The PDK used here is IHP SG13G2 with a modified .lib file: the timing, capacitance and power values were changed, while the .lef, .gds and wire RC files are unchanged. All results below are for the modified .lib, and differ from what the original PDK gives.

**src/rtl/display_demux.sv**
```systemverilog
// display_demux: receive side of the two-digit seven-segment multiplexer.
// Samples the {anode,seg} bus and waits for each value to be held for
// STABLE_CYCLES clocks before capturing it. Captured values are split back
// into per-digit patterns and decoded to hex nibbles. The block also flags
// digits that stop refreshing and any illegal all-low anode state.
module display_demux #(
  parameter int STABLE_CYCLES  = 4,
  parameter int TIMEOUT_CYCLES = 1024
) (
  input  logic       clk,
  input  logic       rst,
  input  logic [6:0] seg,
  input  logic [1:0] anode,
  output logic [6:0] disp0,
  output logic [6:0] disp1,
  output logic [3:0] hex0,
  output logic [3:0] hex1,
  output logic [1:0] hex_ok,
  output logic [1:0] valid,
  output logic [1:0] update,
  output logic [1:0] stale,
  output logic       conflict
);

  localparam int CW = $clog2(STABLE_CYCLES + 1);
  localparam int TW = $clog2(TIMEOUT_CYCLES + 1);
  localparam logic [CW-1:0] CNT_LAST = CW'(STABLE_CYCLES - 1);
  localparam logic [CW-1:0] CNT_SAT  = CW'(STABLE_CYCLES);
  localparam logic [TW-1:0] TMO_SAT  = TW'(TIMEOUT_CYCLES);

  // Returns {legal, nibble}; unknown patterns decode to {0, 4'h0}.
  function automatic logic [4:0] decode(input logic [6:0] p);
    logic [4:0] r;
    case (p)
      7'h3F: r = {1'b1, 4'h0};
      7'h06: r = {1'b1, 4'h1};
      7'h5B: r = {1'b1, 4'h2};
      7'h4F: r = {1'b1, 4'h3};
      7'h66: r = {1'b1, 4'h4};
      7'h6D: r = {1'b1, 4'h5};
      7'h7D: r = {1'b1, 4'h6};
      7'h07: r = {1'b1, 4'h7};
      7'h7F: r = {1'b1, 4'h8};
      7'h6F: r = {1'b1, 4'h9};
      7'h77: r = {1'b1, 4'hA};
      7'h7C: r = {1'b1, 4'hB};
      7'h39: r = {1'b1, 4'hC};
      7'h5E: r = {1'b1, 4'hD};
      7'h79: r = {1'b1, 4'hE};
      7'h71: r = {1'b1, 4'hF};
      default: r = 5'b0_0000;
    endcase
    return r;
  endfunction

  logic [8:0]    s_q, s_d;
  logic [CW-1:0] cnt_q, cnt_d;
  logic          done_q, done_d;
  logic          loaded_q, loaded_d;
  logic [6:0]    disp0_q, disp0_d, disp1_q, disp1_d;
  logic [3:0]    hex0_q, hex0_d, hex1_q, hex1_d;
  logic [1:0]    hex_ok_q, hex_ok_d;
  logic [1:0]    valid_q, valid_d;
  logic [1:0]    update_q, update_d;
  logic [TW-1:0] tmo0_q, tmo0_d, tmo1_q, tmo1_d;
  logic [1:0]    stale_q, stale_d;
  logic          conflict_q, conflict_d;

  logic [8:0]    bus;
  logic          same;
  logic          capture;
  logic          cap0;
  logic          cap1;
  logic [4:0]    dec;

  // Next-state logic: stability counting, capture decision, demux, timeouts.
  always_comb begin
    bus      = {anode, seg};
    same     = (bus == s_q);
    s_d      = bus;
    loaded_d = 1'b1;
    dec      = decode(s_q[6:0]);

    // done_q blocks a second capture within one dwell; cnt saturation alone
    // would not stop the reset-value bus from ever matching.
    capture = same && !done_q && (cnt_q == CNT_LAST) &&
              ((s_q[8:7] == 2'b10) || (s_q[8:7] == 2'b01));
    cap0    = capture && (s_q[8:7] == 2'b10);
    cap1    = capture && (s_q[8:7] == 2'b01);

    if (!same)                 cnt_d = '0;
    else if (cnt_q != CNT_SAT) cnt_d = cnt_q + 1'b1;
    else                       cnt_d = cnt_q;

    if (!same)       done_d = 1'b0;
    else if (capture) done_d = 1'b1;
    else             done_d = done_q;

    disp0_d  = cap0 ? s_q[6:0] : disp0_q;
    hex0_d   = cap0 ? dec[3:0] : hex0_q;
    disp1_d  = cap1 ? s_q[6:0] : disp1_q;
    hex1_d   = cap1 ? dec[3:0] : hex1_q;
    hex_ok_d = {cap1 ? dec[4] : hex_ok_q[1], cap0 ? dec[4] : hex_ok_q[0]};
    valid_d  = valid_q | {cap1, cap0};
    update_d = {cap1, cap0};

    if (cap0)                  tmo0_d = '0;
    else if (tmo0_q != TMO_SAT) tmo0_d = tmo0_q + 1'b1;
    else                       tmo0_d = tmo0_q;

    if (cap1)                  tmo1_d = '0;
    else if (tmo1_q != TMO_SAT) tmo1_d = tmo1_q + 1'b1;
    else                       tmo1_d = tmo1_q;

    stale_d = {tmo1_d == TMO_SAT, tmo0_d == TMO_SAT};

    // s_q holds a reset value, not a sampled bus, until loaded_q is set.
    conflict_d = conflict_q | (loaded_q && (s_q[8:7] == 2'b00));
  end

  // State registers, all cleared asynchronously.
  always_ff @(posedge clk or posedge rst) begin
    if (rst) begin
      s_q        <= '0;
      cnt_q      <= '0;
      done_q     <= 1'b1;
      loaded_q   <= 1'b0;
      disp0_q    <= '0;
      disp1_q    <= '0;
      hex0_q     <= '0;
      hex1_q     <= '0;
      hex_ok_q   <= '0;
      valid_q    <= '0;
      update_q   <= '0;
      tmo0_q     <= '0;
      tmo1_q     <= '0;
      stale_q    <= '0;
      conflict_q <= 1'b0;
    end else begin
      s_q        <= s_d;
      cnt_q      <= cnt_d;
      done_q     <= done_d;
      loaded_q   <= loaded_d;
      disp0_q    <= disp0_d;
      disp1_q    <= disp1_d;
      hex0_q     <= hex0_d;
      hex1_q     <= hex1_d;
      hex_ok_q   <= hex_ok_d;
      valid_q    <= valid_d;
      update_q   <= update_d;
      tmo0_q     <= tmo0_d;
      tmo1_q     <= tmo1_d;
      stale_q    <= stale_d;
      conflict_q <= conflict_d;
    end
  end

  assign disp0    = disp0_q;
  assign disp1    = disp1_q;
  assign hex0     = hex0_q;
  assign hex1     = hex1_q;
  assign hex_ok   = hex_ok_q;
  assign valid    = valid_q;
  assign update   = update_q;
  assign stale    = stale_q;
  assign conflict = conflict_q;

endmodule

```
**config.mk**
```make
export PLATFORM = ihp-sg13g2
export DESIGN_NAME = display_demux
export DESIGN_NICKNAME = d
export VERILOG_FILES = /design/src/rtl/display_demux.sv
export SDC_FILE = /design/constraint.sdc
export NUM_CORES = 1
export LEC_CHECK = 0
export ABC_CLOCK_PERIOD_IN_PS = 1400
export BUFFER_PORTS_ARGS = -buffer_cell sg13g2_buf_2
export CORE_MARGIN = 22
export CORE_UTILIZATION = 30
export CTS_CLUSTER_DIAMETER = 200
export CTS_CLUSTER_SIZE = 8
export DETAILED_ROUTE_END_ITERATION = 10
export LIB_FILES = /design/modified/sg13g2_stdcell_typ_1p20V_25C.lib
export PLACE_DENSITY = 0.47
export RECOVER_POWER = 50
export SYNTH_ARGS = -nofsm -noshare
export SYNTH_HDL_FRONTEND = slang
export SYNTH_SLANG_ARGS = --single-unit
```
**constraint.sdc**
```tcl
create_clock -name clk -period 1.4 [get_ports clk]
set_clock_uncertainty 0.05 [all_clocks]
set_input_delay 0.14 -clock clk [delete_from_list [all_inputs] [get_ports clk]]
set_output_delay 0.14 -clock clk [all_outputs]
set_load 0.01 [all_outputs]
```
**ihp-sg13g2_excerpts/config.mk**
```make
# From ihp-sg13g2/config.mk (excerpt)
# The design's config.mk overrides what is set with ?=.
export DONT_USE_CELLS += \
sg13g2_lgcp_1 \
sg13g2_sighold \
sg13g2_slgcp_1 \
sg13g2_dfrbp_2
export MIN_ROUTING_LAYER    ?= Metal2
export MAX_ROUTING_LAYER    ?= Metal5
```
**ihp-sg13g2_excerpts/tech.lef**
```lef
# From ihp-sg13g2/lef/sg13g2_tech.lef (excerpt)
LAYER Metal2
  TYPE ROUTING ;
  DIRECTION VERTICAL ;
  PITCH 0.48 ;
  WIDTH 0.20 ;
END Metal2
LAYER Metal3
  TYPE ROUTING ;
  DIRECTION HORIZONTAL ;
  PITCH 0.42 ;
  WIDTH 0.20 ;
END Metal3
LAYER Metal4
  TYPE ROUTING ;
  DIRECTION VERTICAL ;
  PITCH 0.48 ;
  WIDTH 0.20 ;
END Metal4
LAYER Metal5
  TYPE ROUTING ;
  DIRECTION HORIZONTAL ;
  PITCH 0.42 ;
  WIDTH 0.20 ;
END Metal5
# From ihp-sg13g2/lef/sg13g2_stdcell.lef (excerpt)
SITE CoreSite
  CLASS CORE ;
  SIZE 0.48 BY 3.78 ;
END CoreSite
```
**ihp-sg13g2_excerpts/setRC.tcl**
```tcl
# From ihp-sg13g2/setRC.tcl (excerpt)
# Resistance in kohm and capacitance in pF, per um of wire. Final timing uses extracted values instead.
set_layer_rc -layer Metal2 -resistance 2.53519E-03 -capacitance 1.69121E-04
set_layer_rc -layer Metal3 -resistance 1.54329E-03 -capacitance 1.82832E-04
set_layer_rc -layer Metal4 -resistance 6.31424E-04 -capacitance 1.66454E-04
set_layer_rc -layer Metal5 -resistance 6.84051E-04 -capacitance 8.57431E-05
set_wire_rc -signal -resistance 2.07259E-03 -capacitance 1.73072E-04
set_wire_rc -clock -resistance 2.48603E-03 -capacitance 1.44812E-04
```
**ihp-sg13g2_excerpts/modified/cells.lib**
```liberty
/* modified .lib (not the original values) */
/* Excerpt of the modified library that the flow read. It holds, for a selection of cell families,
   the type with the most instances after synthesis of run 1. It also covers part of the worst setup
   path after layout of run 1. Delay tables are given for some arcs of that path, cut to the rows
   and columns near its slews and loads. Of an arc's conditions, only those that set its delay on
   the path are kept. The other tables are samples, cut to their first index points. Other cells,
   attributes and tables are omitted. */
/* /design/modified/sg13g2_stdcell_typ_1p20V_25C.lib (modified) */
library (sg13g2_stdcell_typ_1p20V_25C) {
  delay_model : table_lookup;
  capacitive_load_unit (1,pf);
  leakage_power_unit : "1pW";
  time_unit : "1ns";
  voltage_unit : "1V";
  input_threshold_pct_fall : 50;
  input_threshold_pct_rise : 50;
  nom_voltage : 1.2;
  output_threshold_pct_fall : 50;
  output_threshold_pct_rise : 50;
  slew_lower_threshold_pct_fall : 20;
  slew_lower_threshold_pct_rise : 20;
  slew_upper_threshold_pct_fall : 80;
  slew_upper_threshold_pct_rise : 80;
  power_lut_template (POWER_7x7ds1) {
    variable_1 : input_transition_time;
    variable_2 : total_output_net_capacitance;
  }
  lu_table_template (TIMING_DELAY_7x7ds1) {
    variable_1 : input_net_transition;
    variable_2 : total_output_net_capacitance;
  }
  power_lut_template (passive_POWER_7x1ds1) {
    variable_1 : input_transition_time;
  }
  cell (sg13g2_a21oi_1) {
    area : 9.072;
    cell_leakage_power : 242.691;
    pin (Y) {
      direction : "output";
      function : "!((A1*A2)+B1)";
      max_capacitance : 0.3;
      timing () {
        related_pin : "A1";
        timing_sense : negative_unate;
        timing_type : combinational;
        cell_rise (TIMING_DELAY_7x7ds1) {
          index_1 ("0.0186, 0.0966, 0.174");
          index_2 ("0.001, 0.0234");
          values ( \
            "0.0398737, 0.151898", \
            "0.0617506, 0.179488", \
            "0.0737261, 0.202684" \
          );
        }
      }
    }
    pin (A1) {
      direction : "input";
      capacitance : 0.00340573;
      rise_capacitance : 0.00337409;
      fall_capacitance : 0.00343737;
    }
    pin (A2) {
      direction : "input";
      capacitance : 0.00344592;
      rise_capacitance : 0.00349828;
      fall_capacitance : 0.00339357;
    }
    pin (B1) {
      direction : "input";
      capacitance : 0.00325247;
      rise_capacitance : 0.00333214;
      fall_capacitance : 0.0031728;
    }
  }
  cell (sg13g2_and2_1) {
    area : 9.072;
    cell_leakage_power : 214.672;
    pin (X) {
      direction : "output";
      function : "(A*B)";
      max_capacitance : 0.3;
      timing () {
        related_pin : "A";
        timing_sense : positive_unate;
        timing_type : combinational;
        cell_rise (TIMING_DELAY_7x7ds1) {
          index_1 ("0.0186, 0.0966, 0.174");
          index_2 ("0.001, 0.0234");
          values ( \
            "0.0603307, 0.122925", \
            "0.0896234, 0.153103", \
            "0.108846, 0.173077" \
          );
        }
      }
    }
    pin (A) {
      direction : "input";
      capacitance : 0.00292394;
      rise_capacitance : 0.00292603;
      fall_capacitance : 0.00292185;
    }
    pin (B) {
      direction : "input";
      capacitance : 0.00291654;
      rise_capacitance : 0.00297792;
      fall_capacitance : 0.00285515;
    }
  }
  cell (sg13g2_buf_1) {
    area : 7.2576;
    cell_leakage_power : 112.523;
    pin (X) {
      direction : "output";
      function : "A";
      max_capacitance : 0.3;
      timing () {
        related_pin : "A";
        timing_sense : positive_unate;
        timing_type : combinational;
        cell_fall (TIMING_DELAY_7x7ds1) {
          index_1 ("0.0186, 0.0966, 0.174");
          index_2 ("0.039, 0.0648");
          values ( \
            "0.0856644, 0.120101", \
            "0.106251, 0.140715", \
            "0.119113, 0.153669" \
          );
        }
      }
    }
    pin (A) {
      direction : "input";
      capacitance : 0.00264817;
      rise_capacitance : 0.00268249;
      fall_capacitance : 0.00261384;
    }
  }
  cell (sg13g2_dfrbpq_1) {
    area : 48.9888;
    cell_leakage_power : 607.514;
    pin (Q) {
      direction : "output";
      function : "IQ";
      max_capacitance : 0.3;
      timing () {
        related_pin : "CLK";
        timing_sense : non_unate;
        timing_type : rising_edge;
        cell_rise (TIMING_DELAY_7x7ds1) {
          index_1 ("0.0186, 0.0966, 0.174");
          index_2 ("0.0234, 0.039, 0.0648");
          values ( \
            "0.168383, 0.201303, 0.255924", \
            "0.197374, 0.230382, 0.284731", \
            "0.21679, 0.24979, 0.304131" \
          );
        }
      }
    }
    pin (CLK) {
      direction : "input";
      capacitance : 0.00282507;
      rise_capacitance : 0.00302874;
      fall_capacitance : 0.00258746;
      internal_power () {
        rise_power (passive_POWER_7x1ds1) {
          index_1 ("0.0186, 0.0966");
          values ( \
            "0.0131457, 0.012686" \
          );
        }
      }
    }
    pin (D) {
      direction : "input";
      capacitance : 0.00144801;
      rise_capacitance : 0.00143772;
      fall_capacitance : 0.00145831;
    }
    pin (RESET_B) {
      direction : "input";
      capacitance : 0.00518839;
      rise_capacitance : 0.00519852;
      fall_capacitance : 0.00517995;
    }
    ff (IQ,IQN) {
      clear : "RESET_B'";
      clocked_on : "CLK";
      next_state : "D";
    }
  }
  cell (sg13g2_inv_1) {
    area : 5.4432;
    cell_leakage_power : 137.977;
    pin (Y) {
      direction : "output";
      function : "!(A)";
      max_capacitance : 0.3;
      timing () {
        related_pin : "A";
        timing_sense : negative_unate;
        timing_type : combinational;
        cell_rise (TIMING_DELAY_7x7ds1) {
          index_1 ("0.0186, 0.0966");
          index_2 ("0.001, 0.0234, 0.039");
          values ( \
            "0.0148066, 0.0611258, 0.0922586", \
            "0.02868, 0.0917129, 0.124086" \
          );
        }
      }
    }
    pin (A) {
      direction : "input";
      capacitance : 0.00335492;
      rise_capacitance : 0.00341546;
      fall_capacitance : 0.00329438;
    }
  }
  cell (sg13g2_mux2_1) {
    area : 18.144;
    cell_leakage_power : 371.972;
    pin (X) {
      direction : "output";
      function : "(!S*A0)+(S*A1)";
      max_capacitance : 0.3;
      timing () {
        related_pin : "S";
        timing_sense : negative_unate;
        timing_type : combinational;
        when : "(A0 * !A1)";
        cell_rise (TIMING_DELAY_7x7ds1) {
          index_1 ("0.0186, 0.0966");
          index_2 ("0.001, 0.0234");
          values ( \
            "0.112095, 0.17926", \
            "0.144397, 0.211663" \
          );
        }
      }
      internal_power () {
        related_pin : "S";
        rise_power (POWER_7x7ds1) {
          index_1 ("0.0186, 0.0966, 0.174");
          index_2 ("0.001, 0.0234");
          values ( \
            "0.00735218, 0.00766047", \
            "0.0072782, 0.00757085", \
            "0.00725293, 0.00748823" \
          );
        }
      }
    }
    pin (A0) {
      direction : "input";
      capacitance : 0.00289177;
      rise_capacitance : 0.00293593;
      fall_capacitance : 0.0028476;
    }
    pin (A1) {
      direction : "input";
      capacitance : 0.00299999;
      rise_capacitance : 0.00304398;
      fall_capacitance : 0.00295601;
    }
    pin (S) {
      direction : "input";
      capacitance : 0.00525232;
      rise_capacitance : 0.00530045;
      fall_capacitance : 0.00520419;
    }
  }
  cell (sg13g2_nand2_1) {
    area : 7.2576;
    cell_leakage_power : 130.805;
    pin (Y) {
      direction : "output";
      function : "!(A*B)";
      max_capacitance : 0.3;
    }
    pin (A) {
      direction : "input";
      capacitance : 0.00230874;
      rise_capacitance : 0.00234211;
      fall_capacitance : 0.00227538;
    }
    pin (B) {
      direction : "input";
      capacitance : 0.0023825;
      rise_capacitance : 0.00247682;
      fall_capacitance : 0.00228816;
    }
  }
  cell (sg13g2_nand3_1) {
    area : 9.072;
    pin (Y) {
      direction : "output";
      function : "!(A*B*C)";
      max_capacitance : 0.3;
      timing () {
        related_pin : "B";
        timing_sense : negative_unate;
        timing_type : combinational;
        cell_fall (TIMING_DELAY_7x7ds1) {
          index_1 ("0.0186, 0.0966");
          index_2 ("0.0234, 0.039");
          values ( \
            "0.162233, 0.242214", \
            "0.191836, 0.27222" \
          );
        }
      }
    }
    pin (A) {
      direction : "input";
      capacitance : 0.00230382;
      rise_capacitance : 0.00233259;
      fall_capacitance : 0.00227504;
    }
    pin (B) {
      direction : "input";
      capacitance : 0.00240759;
      rise_capacitance : 0.00249193;
      fall_capacitance : 0.00232326;
    }
    pin (C) {
      direction : "input";
      capacitance : 0.00238334;
      rise_capacitance : 0.0024802;
      fall_capacitance : 0.00228647;
    }
  }
  cell (sg13g2_nor2_1) {
    area : 7.2576;
    cell_leakage_power : 168.335;
    pin (Y) {
      direction : "output";
      function : "!(A+B)";
      max_capacitance : 0.3;
      timing () {
        related_pin : "A";
        timing_sense : negative_unate;
        timing_type : combinational;
        cell_rise (TIMING_DELAY_7x7ds1) {
          index_1 ("0.0186, 0.0966");
          index_2 ("0.001, 0.0234");
          values ( \
            "0.0390115, 0.160813", \
            "0.0610179, 0.189757" \
          );
        }
      }
    }
    pin (A) {
      direction : "input";
      capacitance : 0.00334475;
      rise_capacitance : 0.0033134;
      fall_capacitance : 0.0033761;
    }
    pin (B) {
      direction : "input";
      capacitance : 0.00321097;
      rise_capacitance : 0.00329205;
      fall_capacitance : 0.00312987;
    }
  }
  cell (sg13g2_o21ai_1) {
    area : 9.072;
    cell_leakage_power : 267.21;
    pin (Y) {
      direction : "output";
      function : "!((A1+A2)*B1)";
      max_capacitance : 0.3;
      timing () {
        related_pin : "A1";
        timing_sense : negative_unate;
        timing_type : combinational;
        cell_rise (TIMING_DELAY_7x7ds1) {
          index_1 ("0.0186, 0.0966, 0.174");
          index_2 ("0.001, 0.0234, 0.039");
          values ( \
            "0.0501311, 0.16772, 0.248238", \
            "0.0715112, 0.192024, 0.272754", \
            "0.085413, 0.212824, 0.293849" \
          );
        }
      }
    }
    pin (A1) {
      direction : "input";
      capacitance : 0.00404586;
      rise_capacitance : 0.00415702;
      fall_capacitance : 0.0039347;
    }
    pin (A2) {
      direction : "input";
      capacitance : 0.00400872;
      rise_capacitance : 0.00423305;
      fall_capacitance : 0.00378439;
    }
    pin (B1) {
      direction : "input";
      capacitance : 0.00385156;
      rise_capacitance : 0.00395954;
      fall_capacitance : 0.00374357;
    }
  }
  cell (sg13g2_or4_1) {
    area : 14.5152;
    cell_leakage_power : 246.977;
    pin (X) {
      direction : "output";
      function : "(A+B+C+D)";
      max_capacitance : 0.3;
      timing () {
        related_pin : "B";
        timing_sense : positive_unate;
        timing_type : combinational;
        cell_fall (TIMING_DELAY_7x7ds1) {
          index_1 ("0.174, 0.3294, 0.6408");
          index_2 ("0.0234, 0.039");
          values ( \
            "0.227057, 0.257047", \
            "0.251303, 0.28176", \
            "0.287082, 0.318347" \
          );
        }
      }
    }
    pin (A) {
      direction : "input";
      capacitance : 0.00235494;
      rise_capacitance : 0.00236693;
      fall_capacitance : 0.00234296;
    }
    pin (B) {
      direction : "input";
      capacitance : 0.00227241;
      rise_capacitance : 0.00230435;
      fall_capacitance : 0.00224047;
    }
    pin (C) {
      direction : "input";
      capacitance : 0.00224259;
      rise_capacitance : 0.00228899;
      fall_capacitance : 0.00219621;
    }
    pin (D) {
      direction : "input";
      capacitance : 0.00216788;
      rise_capacitance : 0.00226278;
      fall_capacitance : 0.00207299;
    }
  }
  cell (sg13g2_tiehi) {
    area : 7.2576;
    cell_leakage_power : 100.454;
    pin (L_HI) {
      direction : "output";
      function : "1";
    }
  }
  cell (sg13g2_xnor2_1) {
    area : 14.5152;
    cell_leakage_power : 200.61;
    pin (Y) {
      direction : "output";
      function : "!(A^B)";
      max_capacitance : 0.3;
      timing () {
        related_pin : "A";
        timing_sense : positive_unate;
        timing_type : combinational;
        when : "B";
        cell_rise (TIMING_DELAY_7x7ds1) {
          index_1 ("0.0186, 0.0966, 0.174");
          index_2 ("0.001, 0.0234");
          values ( \
            "0.0415671, 0.0803147", \
            "0.0592287, 0.0985376", \
            "0.0713098, 0.111252" \
          );
        }
      }
      internal_power () {
        related_pin : "B";
        rise_power (POWER_7x7ds1) {
          index_1 ("0.0186, 0.0966, 0.174");
          index_2 ("0.001, 0.0234, 0.039");
          values ( \
            "0.00930695, 0.00926827, 0.00905712", \
            "0.00891244, 0.00909689, 0.00905207", \
            "0.00891897, 0.0091132, 0.00904886" \
          );
        }
      }
    }
    pin (A) {
      direction : "input";
      capacitance : 0.00477852;
      rise_capacitance : 0.00480673;
      fall_capacitance : 0.00475031;
    }
    pin (B) {
      direction : "input";
      capacitance : 0.00432506;
      rise_capacitance : 0.00434317;
      fall_capacitance : 0.00430696;
    }
  }
}
```
Results with the modified .lib:
### Word level (Yosys, flattened, before mapping)

Cells that the tools add are included.

| word-level totals | value |
|---|---|
| output and inout port bits | 31 |
| flip-flop bits (word level) | 67 |
| logic and storage cells | 66 |

| operators by class | value |
|---|---|
| equality and inequality tests | 27 |
| bitwise operators | 2 |
| mux-type cells | 9 |
| reductions and logical operators | 9 |
| $add $sub $neg | 3 |

Operators with widths:

| kind | count |
|---|---|
| 7-bit equality test (second input constant) | 12 |
| 5-bit one-hot mux with 16 select lines | 1 |
| 11-bit 2-to-1 mux | 4 |
| 11-bit by 1-bit adder with 11-bit output (second input constant) | 2 |
| 11-bit equality test (second input constant) | 2 |
| 11-bit != test (second input constant) | 2 |
| 7-bit by 3-bit equality test with 1-bit output (second input constant) | 2 |
| 7-bit by 6-bit equality test with 1-bit output (second input constant) | 2 |
| 9-bit equality test | 1 |
| 1-bit logical AND | 6 |
| 3-bit 2-to-1 mux | 2 |
| 2-bit by 1-bit != test with 1-bit output (second input constant) | 2 |
| 3-bit by 1-bit adder with 3-bit output (second input constant) | 1 |
| 3-bit by 2-bit equality test with 1-bit output (second input constant) | 1 |
| 3-bit != test (second input constant) | 1 |
| 2-bit by 1-bit equality test with 1-bit output (second input constant) | 1 |
| 2-bit equality test (second input constant) | 1 |
| 2-bit zero test | 1 |
| 1-bit 2-to-1 mux | 2 |
| 2-bit bitwise OR | 1 |
| 1-bit zero test | 1 |
| 1-bit logical OR | 1 |
| 1-bit bitwise OR | 1 |

### Logic depth before layout (Yosys ltp)

Gate-level depths: netlist of run 1.

| depth | value |
|---|---|
| depth in word-level cells | 7 |
| mapped depth | 8 |
| gate-level depth less buffers | 5 |

### Worst setup path before layout of run 1

No wires, ideal clock.

| timing path | value |
|---|---|
| path kind | reg2reg |
| start point | register s_q[0] |
| end point | register disp0_q[1] (netlist: disp0[1]) |
| setup slack | 525 ps |
| arrival | 736 ps |
| stages on the path, launching flop included | 8 |
| path buffers | 3 |
| cells stage by stage | dfrbpq_1 -> xnor2_1 -> nand3_1 -> buf_1 -> or4_1 -> buf_4 -> buf_8 -> mux2_1 |

| between the ends | value |
|---|---|
| word-level cells in the longest chain between the ends | 5 |

RTL lines:

| item | line | source |
|---|---|---|
| start, declared | 56 | `logic [8:0] s_q, s_d;` |
| start signal, assigned | 124 | `s_q <= '0;` |
| start signal, assigned | 140 | `s_q <= s_d;` |
| 9-bit equality test | 79 | `same = (bus == s_q);` |
| 1-bit logical AND (3 in a row) | 86 | `capture = same && !done_q && (cnt_q == CNT_LAST) &&` |
| 1-bit logical AND | 88 | `cap0 = capture && (s_q[8:7] == 2'b10);` |
| end signal, assigned | 144 | `disp0_q <= disp0_d;` |
| end, declared | 60 | `logic [6:0] disp0_q, disp0_d, disp1_q, disp1_d;` |

No other way between the ends.
A chain may end at the register's enable or synchronous reset.

### Worst setup path in the final report of run 1

| timing path | value |
|---|---|
| start point | register s_q[3] |
| end point | register disp0_q[5] (netlist: disp0[5]) |

Same word-level chain as after synthesis.

### Use of the excerpt's cells after synthesis of run 1

Cells by type:

| cell type | count | area of all instances (µm²) |
|---|---|---|
| dfrbpq_1 | 67 | 3282.2 |
| nor2_1 | 32 | 232.2 |
| nand2_1 | 21 | 152.4 |
| xnor2_1 | 20 | 290.3 |
| o21ai_1 | 17 | 154.2 |
| mux2_1 | 15 | 272.2 |
| nand3_1 | 13 | 117.9 |
| a21oi_1 | 12 | 108.9 |
| buf_1 | 9 | 65.3 |
| inv_1 | 8 | 43.5 |
| and2_1 | 7 | 63.5 |
| or4_1 | 4 | 58.1 |
| tiehi | 1 | 7.3 |
| other types (18) | 70 | 883.5 |
| total | 296 | 5731.6 |

### Worst setup path after layout of run 1, arc by arc

With extracted wires. A load is pins plus wire; the timer also models wire resistance, so a delay can differ from the table's value at that load.

| launch | value |
|---|---|
| path kind | reg2reg |
| clock arrival at the launching flip-flop | 0.1981 ns |

Arc by arc:

| cell type | arc | edge in and out | wire delay to the input (ns) | input transition (ns) | load (pF) | arc delay (ns) |
|---|---|---|---|---|---|---|
| dfrbpq_1 | CLK->Q | rise->rise | 0.0000 | 0.0179 | 0.0378 | 0.1983 |
| xnor2_1 | A->Y | rise->rise | 0.0001 | 0.1202 | 0.0031 | 0.0666 |
| nand3_1 | B->Y | rise->fall | 0.0000 | 0.0366 | 0.0355 | 0.2307 |
| or4_1 | B->X | fall->fall | 0.0001 | 0.2622 | 0.0338 | 0.2607 |
| buf_1 | A->X | fall->fall | 0.0006 | 0.0981 | 0.0444 | 0.1134 |
| mux2_1 | S->X | fall->rise | 0.0007 | 0.0855 | 0.0032 | 0.1463 |

| end of the path | value |
|---|---|
| arrival | 1.2156 ns |
| data required time | 1.4598 ns |
| setup slack | 0.2442 ns |

Results with the modified .lib:
==> impl_metrics.tcl, run 1 <==
set metrics [dict create \
    status "finished with violations" \
    violations "max-fanout violations" \
    synth_warnings 1 \
    grt_first_pass_wirelength_mm 16.6 \
    finish.instance_area_sq_um 6760 \
    r2r_cells 5 \
    cp-startpoint "s_q[3]$_DFF_PP0_" \
    cts-root-buf "buf_4" \
    cp.required_ps 1460 \
    dieWidth_um 182 \
    synth_cells 296 \
    synthTopCellsByArea "dfrbpq_1, xnor2_1, mux2_1" \
    via_per_inst 5.95 \
    reg2reg_slack_ps 240 \
    drv_fanout 1 \
    insertion_delay_ps 200 \
    gp_congestion 0.503 \
    crit_buf_inv 1 \
    critPathTopFamily "simple AND/OR/NAND/NOR gates" \
    setup_violations 0 \
    dp_hpwl_mm 7.69 \
    crit_slowest_cell "or4_1" \
    overflow 0 \
    powerDensity_nw_per_um2 779 \
    r2r-end "disp0[5]$_DFFE_PP0P_" \
    firstDrtPassIters 4 \
    synth-seq-cells 67 \
    tapCellCount 0 \
    drt_iter0_markers 71 \
    htree_levels 4 \
    n_antenna_cell 0 \
    die_area_sq_um 33200 \
    synth_cell_types 31 \
    final_common_cell "dfrbpq_1" \
    start_kind "register" \
    start_util_pct 30.6 \
    worst_slew_pin_slew_ps 262 \
    avgSynthCellArea_sq_um 19.4 \
    clock-sinks 67 \
    crit_path_end_kind "register" \
    numCtsBuffers 17 \
    synth_top_flop_cell "dfrbpq_1" \
    num_vias 2316 \
    cts.clk_slew.worst_paths_ps 20 \
    slew_violations 0 \
    fmax_mhz 865 \
    worst-path-max-fanout 8 \
    rsz0062_at_grt "false" \
    peakVddDrop_mv 6.62 \
    io_pins 42 \
    cts_tree "done" \
    synth.top_cell.area_share_pct 57.3 \
    syn-num-nets 307 \
    maxCapViolCount 0 \
    port_buffers 41 \
    cts-resized-gates 0 \
    relSlewSlack_pct 89.5 \
    antenna_found_initial 0 \
    areaGrowthSynthToFinish_pct 17.9 \
    fin_setup_tns_ps 0 \
    period_needed_ps 1160 \
    wl_per_cell_um 26.3 \
    crit_chain "xnor2_1, nand3_1, or4_1, buf_1, mux2_1" \
    rows 36 \
    grtUsageTotal_pct 4.44 \
    total_leakage_power_nw 1310 \
    die_y_um 182 \
    ys_seq_area_share_pct 57.3 \
    hp-class "in -> async" \
    final_cell_mix "dfrbpq_1, buf_1, buf_2" \
    drc 0 \
    antenna_left 0 \
    post_cts.repair.setup_buffers 0 \
    period_share_pct 82.6 \
    cp-endpoint "disp0[5]$_DFFE_PP0P_" \
    wl_mm 10.2 \
    synth_top_cell_by_area "dfrbpq_1" \
    setup.worst_path.class "reg -> reg" \
    path_depth 5 \
    core-area_sq_um 18700 \
    grt_max_degree 17 \
    timing.rr.start "s_q[3]$_DFF_PP0_" \
    place_area_sq_um 6130 \
    slowest_delay_ps 260 \
    drive_gt1_share_pct 15.4 \
    worstPathArrival_ps 1220 \
    cts.path.max_buffers 2 \
    grt_pass1_vias 2529 \
    fin_nets 389 \
    netlist_area_sq_um 5730 \
    hold_viol_final 0 \
]
## worst min path at each step
stage,from,end,cells after the start
2_1_floorplan,seg[0],s_q[0]$_DFF_PP0_,0
3_3_place_gp,anode[1],s_q[8]$_DFF_PP0_,1
3_5_place_dp,anode[0],s_q[7]$_DFF_PP0_,1
4_1_cts,rst,disp0[2]$_DFFE_PP0P_,2
5_1_grt,rst,disp0[2]$_DFFE_PP0P_,2
6_report,rst,disp0[2]$_DFFE_PP0P_,2
## cells in the mapped netlist (all sizes together) (5+ instances only)
library cell and n:
inv 8, nor4 8, mux2 15, o21ai 17, nor3 5, nor2 32
xor2 10, dfrbpq 67, nand2 21, nand4 8, nor2b 10, a21oi 12
and4 6, buf 14, xnor2 20, nand2b 5, nand3 13, and2 7
## flip-flops by register name, indices dropped and copies added (netlist names)
| register | cells |
|---|---|
| s_q | 9 |
| tmo1_q | 11 |
| valid | 2 |
| conflict | 1 |
| cnt_q | 3 |
| disp0 | 7 |
| done_q | 1 |
| hex1 | 4 |
| hex_ok | 2 |
| disp1 | 7 |
| tmo0_q | 11 |
| loaded_q | 1 |
| update | 2 |
| stale | 2 |
| hex0 | 4 |
## metrics by stage
stage / power, mW / utilization [%] / hold slack, ps / setup WS, ps / cells
6_report: 5.26 / 36.0 / 112 / 244 / 389
5_1_grt: 5.44 / 36.0 / 115 / 158 / 389
4_1_cts: 5.31 / 36.2 / 112 / 232 / 389
3_5_place_dp: 3.86 / 32.7 / 155 / 239 / 350
3_3_place_gp: 3.85 / 32.7 / 156 / 268 / 350
2_1_floorplan: 3.76 / - / 114 / 233 / 296
## metal layers
| layer | wire length, um | GRT usage (%) |
|---|---|---|
| Metal2 | 5420 | 10.8 |
| Metal3 | 4690 | 7.36 |
| Metal4 | 108 | 0 |
| Metal5 | 0 | 0 |
## where the power goes
group	internal [mW]	total (mW)	switching, mW
Clock	0.814	1.41	0.597
Sequential	3.41	3.56	0.151
Combinational	0.151	0.293	0.143
## logic make-up (layout without fill, tap and decap cells)
| group | after synthesis | count (layout) | synth area share (%) |
|---|---|---|---|
| AND/OR/NAND/NOR | 128 | 128 | 21.1 |
| AO/OA/AOI/OAI | 33 | 33 | 5.38 |
| buffers and inverters | 22 | 115 | 3.77 |
| multiplexers | 15 | 15 | 4.75 |
| other | 1 | 1 | 0.127 |
| flip-flops | 67 | 67 | 57.3 |
| XOR/XNOR | 30 | 30 | 7.60 |
## repair_timing
action | CTS | global route
hold endpoints to repair | 9 | 0
endpoints found under the setup margin | 0 | 0
hold buffers | 9 | 0
## cell type report
cell class / count / area, sq um
tie: 1 / 7.26
clock buffer: 30 / 510
fill: 1211 / 12000
timing repair buffer: 77 / 688
multi-input combinational: 206 / 2230
sequential: 67 / 3280
inverter: 8 / 43.5
Note: power is estimated with default switching activity, not from simulation.
==> run 2: changes to the inputs <==
--- a/config.mk
+++ b/config.mk
@@ -5,7 +5,7 @@
 export SDC_FILE = /design/constraint.sdc
 export NUM_CORES = 1
 export LEC_CHECK = 0
-export ABC_CLOCK_PERIOD_IN_PS = 1400
+export ABC_CLOCK_PERIOD_IN_PS = 1000
 export BUFFER_PORTS_ARGS = -buffer_cell sg13g2_buf_2
 export CORE_MARGIN = 22
 export CORE_UTILIZATION = 30
@@ -13,7 +13,7 @@
 export CTS_CLUSTER_SIZE = 8
 export DETAILED_ROUTE_END_ITERATION = 10
 export LIB_FILES = /design/modified/sg13g2_stdcell_typ_1p20V_25C.lib
-export PLACE_DENSITY = 0.47
+export PLACE_DENSITY = 0.49
 export RECOVER_POWER = 50
 export SYNTH_ARGS = -nofsm -noshare
 export SYNTH_HDL_FRONTEND = slang
==> constraint.sdc (replaced) <==
create_clock -name clk -period 1 [get_ports clk]
set_clock_uncertainty 0.05 [all_clocks]
set_input_delay 0.1 -clock clk [delete_from_list [all_inputs] [get_ports clk]]
set_output_delay 0.1 -clock clk [all_outputs]
set_load 0.01 [all_outputs]
Results with the modified .lib:
==> impl_metrics.tcl, run 2 (synthesis gave the netlist of run 1 again) <==
set metrics [dict create \
    wl_mm 9.91 \
    cp-startpoint "s_q[3]$_DFF_PP0_" \
    cts.clk_slew.worst_paths_ps 20 \
    cts.path.max_buffers 2 \
    final_common_cell "dfrbpq_1" \
    overflow 0 \
    grt_max_degree 17 \
    rows 36 \
    maxCapViolCount 0 \
    tapCellCount 0 \
    rsz0062_at_grt "false" \
    drive_gt1_share_pct 17.1 \
    drc 0 \
    areaGrowthSynthToFinish_pct 20.9 \
    r2r_cells 7 \
    crit_path_end_kind "register" \
    total_leakage_power_nw 1300 \
    finalWorstSetupSlack_ps 72.7 \
    final_cell_mix "dfrbpq_1, buf_1, buf_2" \
    cts_tree "done" \
    period_share_pct 92.7 \
    slew_violations 0 \
    firstDrtPassIters 4 \
    relSlewSlack_pct 91.9 \
    reg.largest.list "tmo0_q (11), tmo1_q (11), s_q (9)" \
    drv_fanout 1 \
    antenna_left 0 \
    drt_iter0_markers 62 \
    period_needed_ps 927 \
    io_pins 42 \
    r2r-end "hex0[3]$_DFFE_PP0P_" \
    hp-class "in -> async" \
    antenna_found_initial 0 \
    grt_pass1_vias 2568 \
    grtUsageTotal_pct 4.27 \
    port_buffers 41 \
    setup.worst_path.class "reg -> reg" \
    die_y_um 182 \
    peakVddDrop_mv 8.24 \
    wl_per_cell_um 24.2 \
    fin_nets 409 \
    dieWidth_um 182 \
    worst_slew_pin_slew_ps 202 \
    clock-sinks 67 \
    num_vias 2346 \
    cp.required_ps 1060 \
    insertion_delay_ps 200 \
    grt_first_pass_wirelength_mm 15.9 \
    n_antenna_cell 0 \
    worstPathArrival_ps 980 \
    gp_congestion 0.498 \
    die_area_sq_um 33200 \
    dp_hpwl_mm 7.64 \
    dpl_worst_slack_ps 54.4 \
    reg2reg_slack_ps 70 \
    via_per_inst 5.74 \
    cp-endpoint "hex0[3]$_DFFE_PP0P_" \
    finish.utilization_pct 37.0 \
    worst-path-max-fanout 5 \
    start_kind "register" \
    start_util_pct 30.6 \
    timing.rr.start "s_q[3]$_DFF_PP0_" \
    numCtsBuffers 17 \
    powerDensity_nw_per_um2 1060 \
    fin_setup_tns_ps 0 \
    htree_levels 4 \
    cts-root-buf "buf_4" \
    hold_viol_final 0 \
    fmax_mhz 1080 \
    status "finished with violations" \
    core-area_sq_um 18700 \
    setup_violations 0 \
    post_cts.repair.setup_buffers 0 \
    violations "max-fanout violations" \
]
-- run 2: area by class of cell --
cell class	count	area [sq um]
inverters	8	43.5
multi-input cells	206	2240
fillers	1211	11800
flip-flops and latches	67	3280
clock buffers	30	510
tie cells	1	7.26
repair buffers	97	849
-- run 2: how the worst min path moves through the flow --
stage | from | end | slack [ps] | cells after the start
after global placement | seg[2] | s_q[2]$_DFF_PP0_ | 110 | 1
final | rst | tmo1_q[3]$_DFF_PP0_ | 80 | 2
after global routing | rst | tmo1_q[4]$_DFF_PP0_ | 80 | 2
after floorplan | seg[0] | s_q[0]$_DFF_PP0_ | 70 | 0
after detailed placement | seg[6] | s_q[6]$_DFF_PP0_ | 120 | 1
after CTS | rst | tmo1_q[4]$_DFF_PP0_ | 30 | 2
-- run 2: report_power, final --
group / internal (mW) / switching, mW
Clock: 1.14 / 0.827
Combinational: 0.220 / 0.210
Sequential: 4.77 / 0.200
-- run 2: worst max-delay path: stages (launching register included) --
cell,delay (ps)
dfrbpq_1,140
buf_1,80
buf_1,80
nor2b_1,120
nand3_1,90
a21oi_1,120
nor2_1,80
o21ai_1,60
-- run 2: metal layers --
layer | vias to the layer above | global-route usage [%] | wire length [um]
Metal1 | 1286 | - | -
Metal2 | 1045 | 10.4 | 5330
Metal3 | 15 | 7.03 | 4520
Metal4 | 0 | 0 | 59
Metal5 | - | 0 | 0
-- run 2: timing repair --
item,CTS,global route
resized for setup,0,1
endpoints found under the hold margin,9,0
setup endpoints to repair,0,2
hold buffers,9,0
-- run 2: metrics by stage --
step | instance area [sq um] | hold slack [ps] | power [mW] | instances
floorplan | 5730 | 74.5 | 5.26 | 296
global placement | 6290 | 115 | 5.40 | 370
detailed placement | 6290 | 115 | 5.41 | 370
CTS | 6950 | 25.2 | 7.43 | 409
global route | 6930 | 78.3 | 7.63 | 409
finish | 6930 | 83.3 | 7.36 | 409
==> run 3: changes to the inputs <==
--- a/config.mk
+++ b/config.mk
@@ -13,7 +13,7 @@
 export CTS_CLUSTER_SIZE = 8
 export DETAILED_ROUTE_END_ITERATION = 10
 export LIB_FILES = /design/modified/sg13g2_stdcell_typ_1p20V_25C.lib
-export PLACE_DENSITY = 0.49
+export PLACE_DENSITY_LB_ADDON = 0.12
 export RECOVER_POWER = 50
 export SYNTH_ARGS = -nofsm -noshare
 export SYNTH_HDL_FRONTEND = slang
Results with the modified .lib:
==> impl_metrics.tcl, run 3 (synthesis gave the netlist of run 1 again) <==
set metrics [dict create \
    wl_per_cell_um 25.4 \
    fin_nets 415 \
    cts.path.max_buffers 2 \
    hp-class "in -> async" \
    whs_ps 128 \
    power_switching_mw 1.28 \
    cts_tree "done" \
    clock-sinks 67 \
    dieWidth_um 182 \
    peakVddDrop_mv 8.15 \
    crit_chain "dlygate4sd3_1, buf_1, xnor2_1, nand3_1, buf_1, nor3_2, and4_1, a21oi_1" \
    port_buffers 41 \
    worst_slew_pin_slew_ps 150 \
    crit_buf_inv 3 \
    setup.worst_path.class "in -> reg" \
    slew_violations 0 \
    hold_viol_final 0 \
    power_frac_comb_pct 5.9 \
    cts-root-buf "buf_4" \
    total_leakage_power_nw 1290 \
    grt_first_pass_wirelength_mm 17.0 \
    maxCapViolCount 0 \
    finish.instance_area_sq_um 6990 \
    via_per_inst 5.72 \
    setup_violations 0 \
    dp_hpwl_mm 7.86 \
    die_y_um 182 \
    reg.largest.list "tmo0_q (11), tmo1_q (11), s_q (9)" \
    n_antenna_cell 0 \
    slowest_delay_ps 230 \
    io_pins 42 \
    overflow 0 \
    num_vias 2374 \
    start_util_pct 30.6 \
    wirelength_metal2_mm 5.68 \
    final_common_cell "dfrbpq_1" \
    fmax_mhz 1080 \
    drc 0 \
    critPathTopFamily "simple AND/OR/NAND/NOR gates" \
    place_area_sq_um 6350 \
    insertion_delay_ps 200 \
    dr_wl_metal4_um 83 \
    p_seq_share_pct 67.0 \
    period_needed_ps 926 \
    antenna_left 0 \
    die_area_sq_um 33200 \
    rsz0062_at_grt "true" \
    final_cell_mix "dfrbpq_1, buf_1, buf_2" \
    status "finished with violations" \
    core-area_sq_um 18700 \
    tapCellCount 0 \
    grt_max_degree 17 \
    numCtsBuffers 17 \
    start_kind "primary input" \
    fin_setup_tns_ps 0 \
    dr_wl_metal3_mm 4.76 \
    crit_top_cell "buf_1" \
    grtUsageTotal_pct 4.55 \
    crit_path_end_kind "register" \
    wl_mm 10.5 \
    crit_slowest_cell "and4_1" \
    sw_frac_of_total_pct 17.2 \
    worstPathArrival_ps 980 \
    drive_gt1_share_pct 17.8 \
    areaGrowthSynthToFinish_pct 22.0 \
    relSlewSlack_pct 94.0 \
    internal-power_mw 6.13 \
    cts.clk_slew.worst_paths_ps 20 \
    powerDensity_nw_per_um2 1060 \
    rows 36 \
    drt_iter0_markers 70 \
    antenna_found_initial 0 \
    gp_congestion 0.484 \
    violations "max-fanout violations" \
    cp.required_ps 1050 \
    grt_pass1_vias 2592 \
    drv_fanout 1 \
    reg2reg_slack_ps 90 \
    worst-path-max-fanout 6 \
    pwr-share-clk_pct 27.1 \
    period_share_pct 92.6 \
    htree_levels 4 \
    firstDrtPassIters 4 \
]
run 3: changes by cell type in the layout (fill, tap and decap cells not counted):
cell   change
buf_2      +2
buf_1      +2
buf_4      +2
run 3: worst paths after layout:
kind	start	end	depth (start not counted)
setup / recovery	seg[0]	hex1[1]$_DFFE_PP0P_	8
hold / removal	rst	tmo1_q[0]$_DFF_PP0_	3
setup reg to reg	s_q[0]$_DFF_PP0_	hex1[1]$_DFFE_PP0P_	6
hold reg to reg	hex1[2]$_DFFE_PP0P_	hex1[2]$_DFFE_PP0P_	2
max in group asynchronous	rst	s_q[0]$_DFF_PP0_	4
min in group clk	seg[6]	s_q[6]$_DFF_PP0_	2
run 3: cell type report:
type,instances,area (sq um)
Clock buffer,30,510
Tie cell,1,7.26
Sequential cell,67,3280
Inverter,8,43.5
Fill cell,1205,11800
Multi-Input combinational cell,206,2240
Timing Repair Buffer,103,911
run 3: metrics by stage:
stage               total power, mW  worst slack (ps)  instances  utilization, %
global route                   7.68             -4.82        415            37.3
floorplan                      5.26               125        296               -
global placement               5.42              77.0        376            33.9
detailed placement             5.42              67.7        376            33.9
CTS                            7.48              55.8        415            37.4
finish                         7.41              73.6        415            37.3
run 3: what timing repair did:
item,CTS,global route
hold buffers,9,0
gates resized for setup,0,1
hold endpoints to repair,9,0
setup buffers,0,0
setup endpoints to repair,0,2
run 3: routing by layer:
| metal | GRT usage (%) | part of all wire [%] |
|---|---|---|
| Metal5 | 0 | 0 |
| Metal4 | 0.0950 | 0.79 |
| Metal3 | 7.50 | 45 |
| Metal2 | 11.0 | 54 |
run 3: worst min-delay path: cells and delay by family:
kind     cells  cell delay [ps]
buf+inv      3              190
run 3: power by group through the flow:
stage                     Sequential [mW]  Clock (mW)  Combinational (mW)
after floorplan                      4.94           0               0.315
after global placement               4.99           0               0.429
after detailed placement             4.99           0               0.428
after CTS                            4.97        2.06               0.451
after global routing                 5.00        2.19               0.500
final                                4.96        2.00               0.440
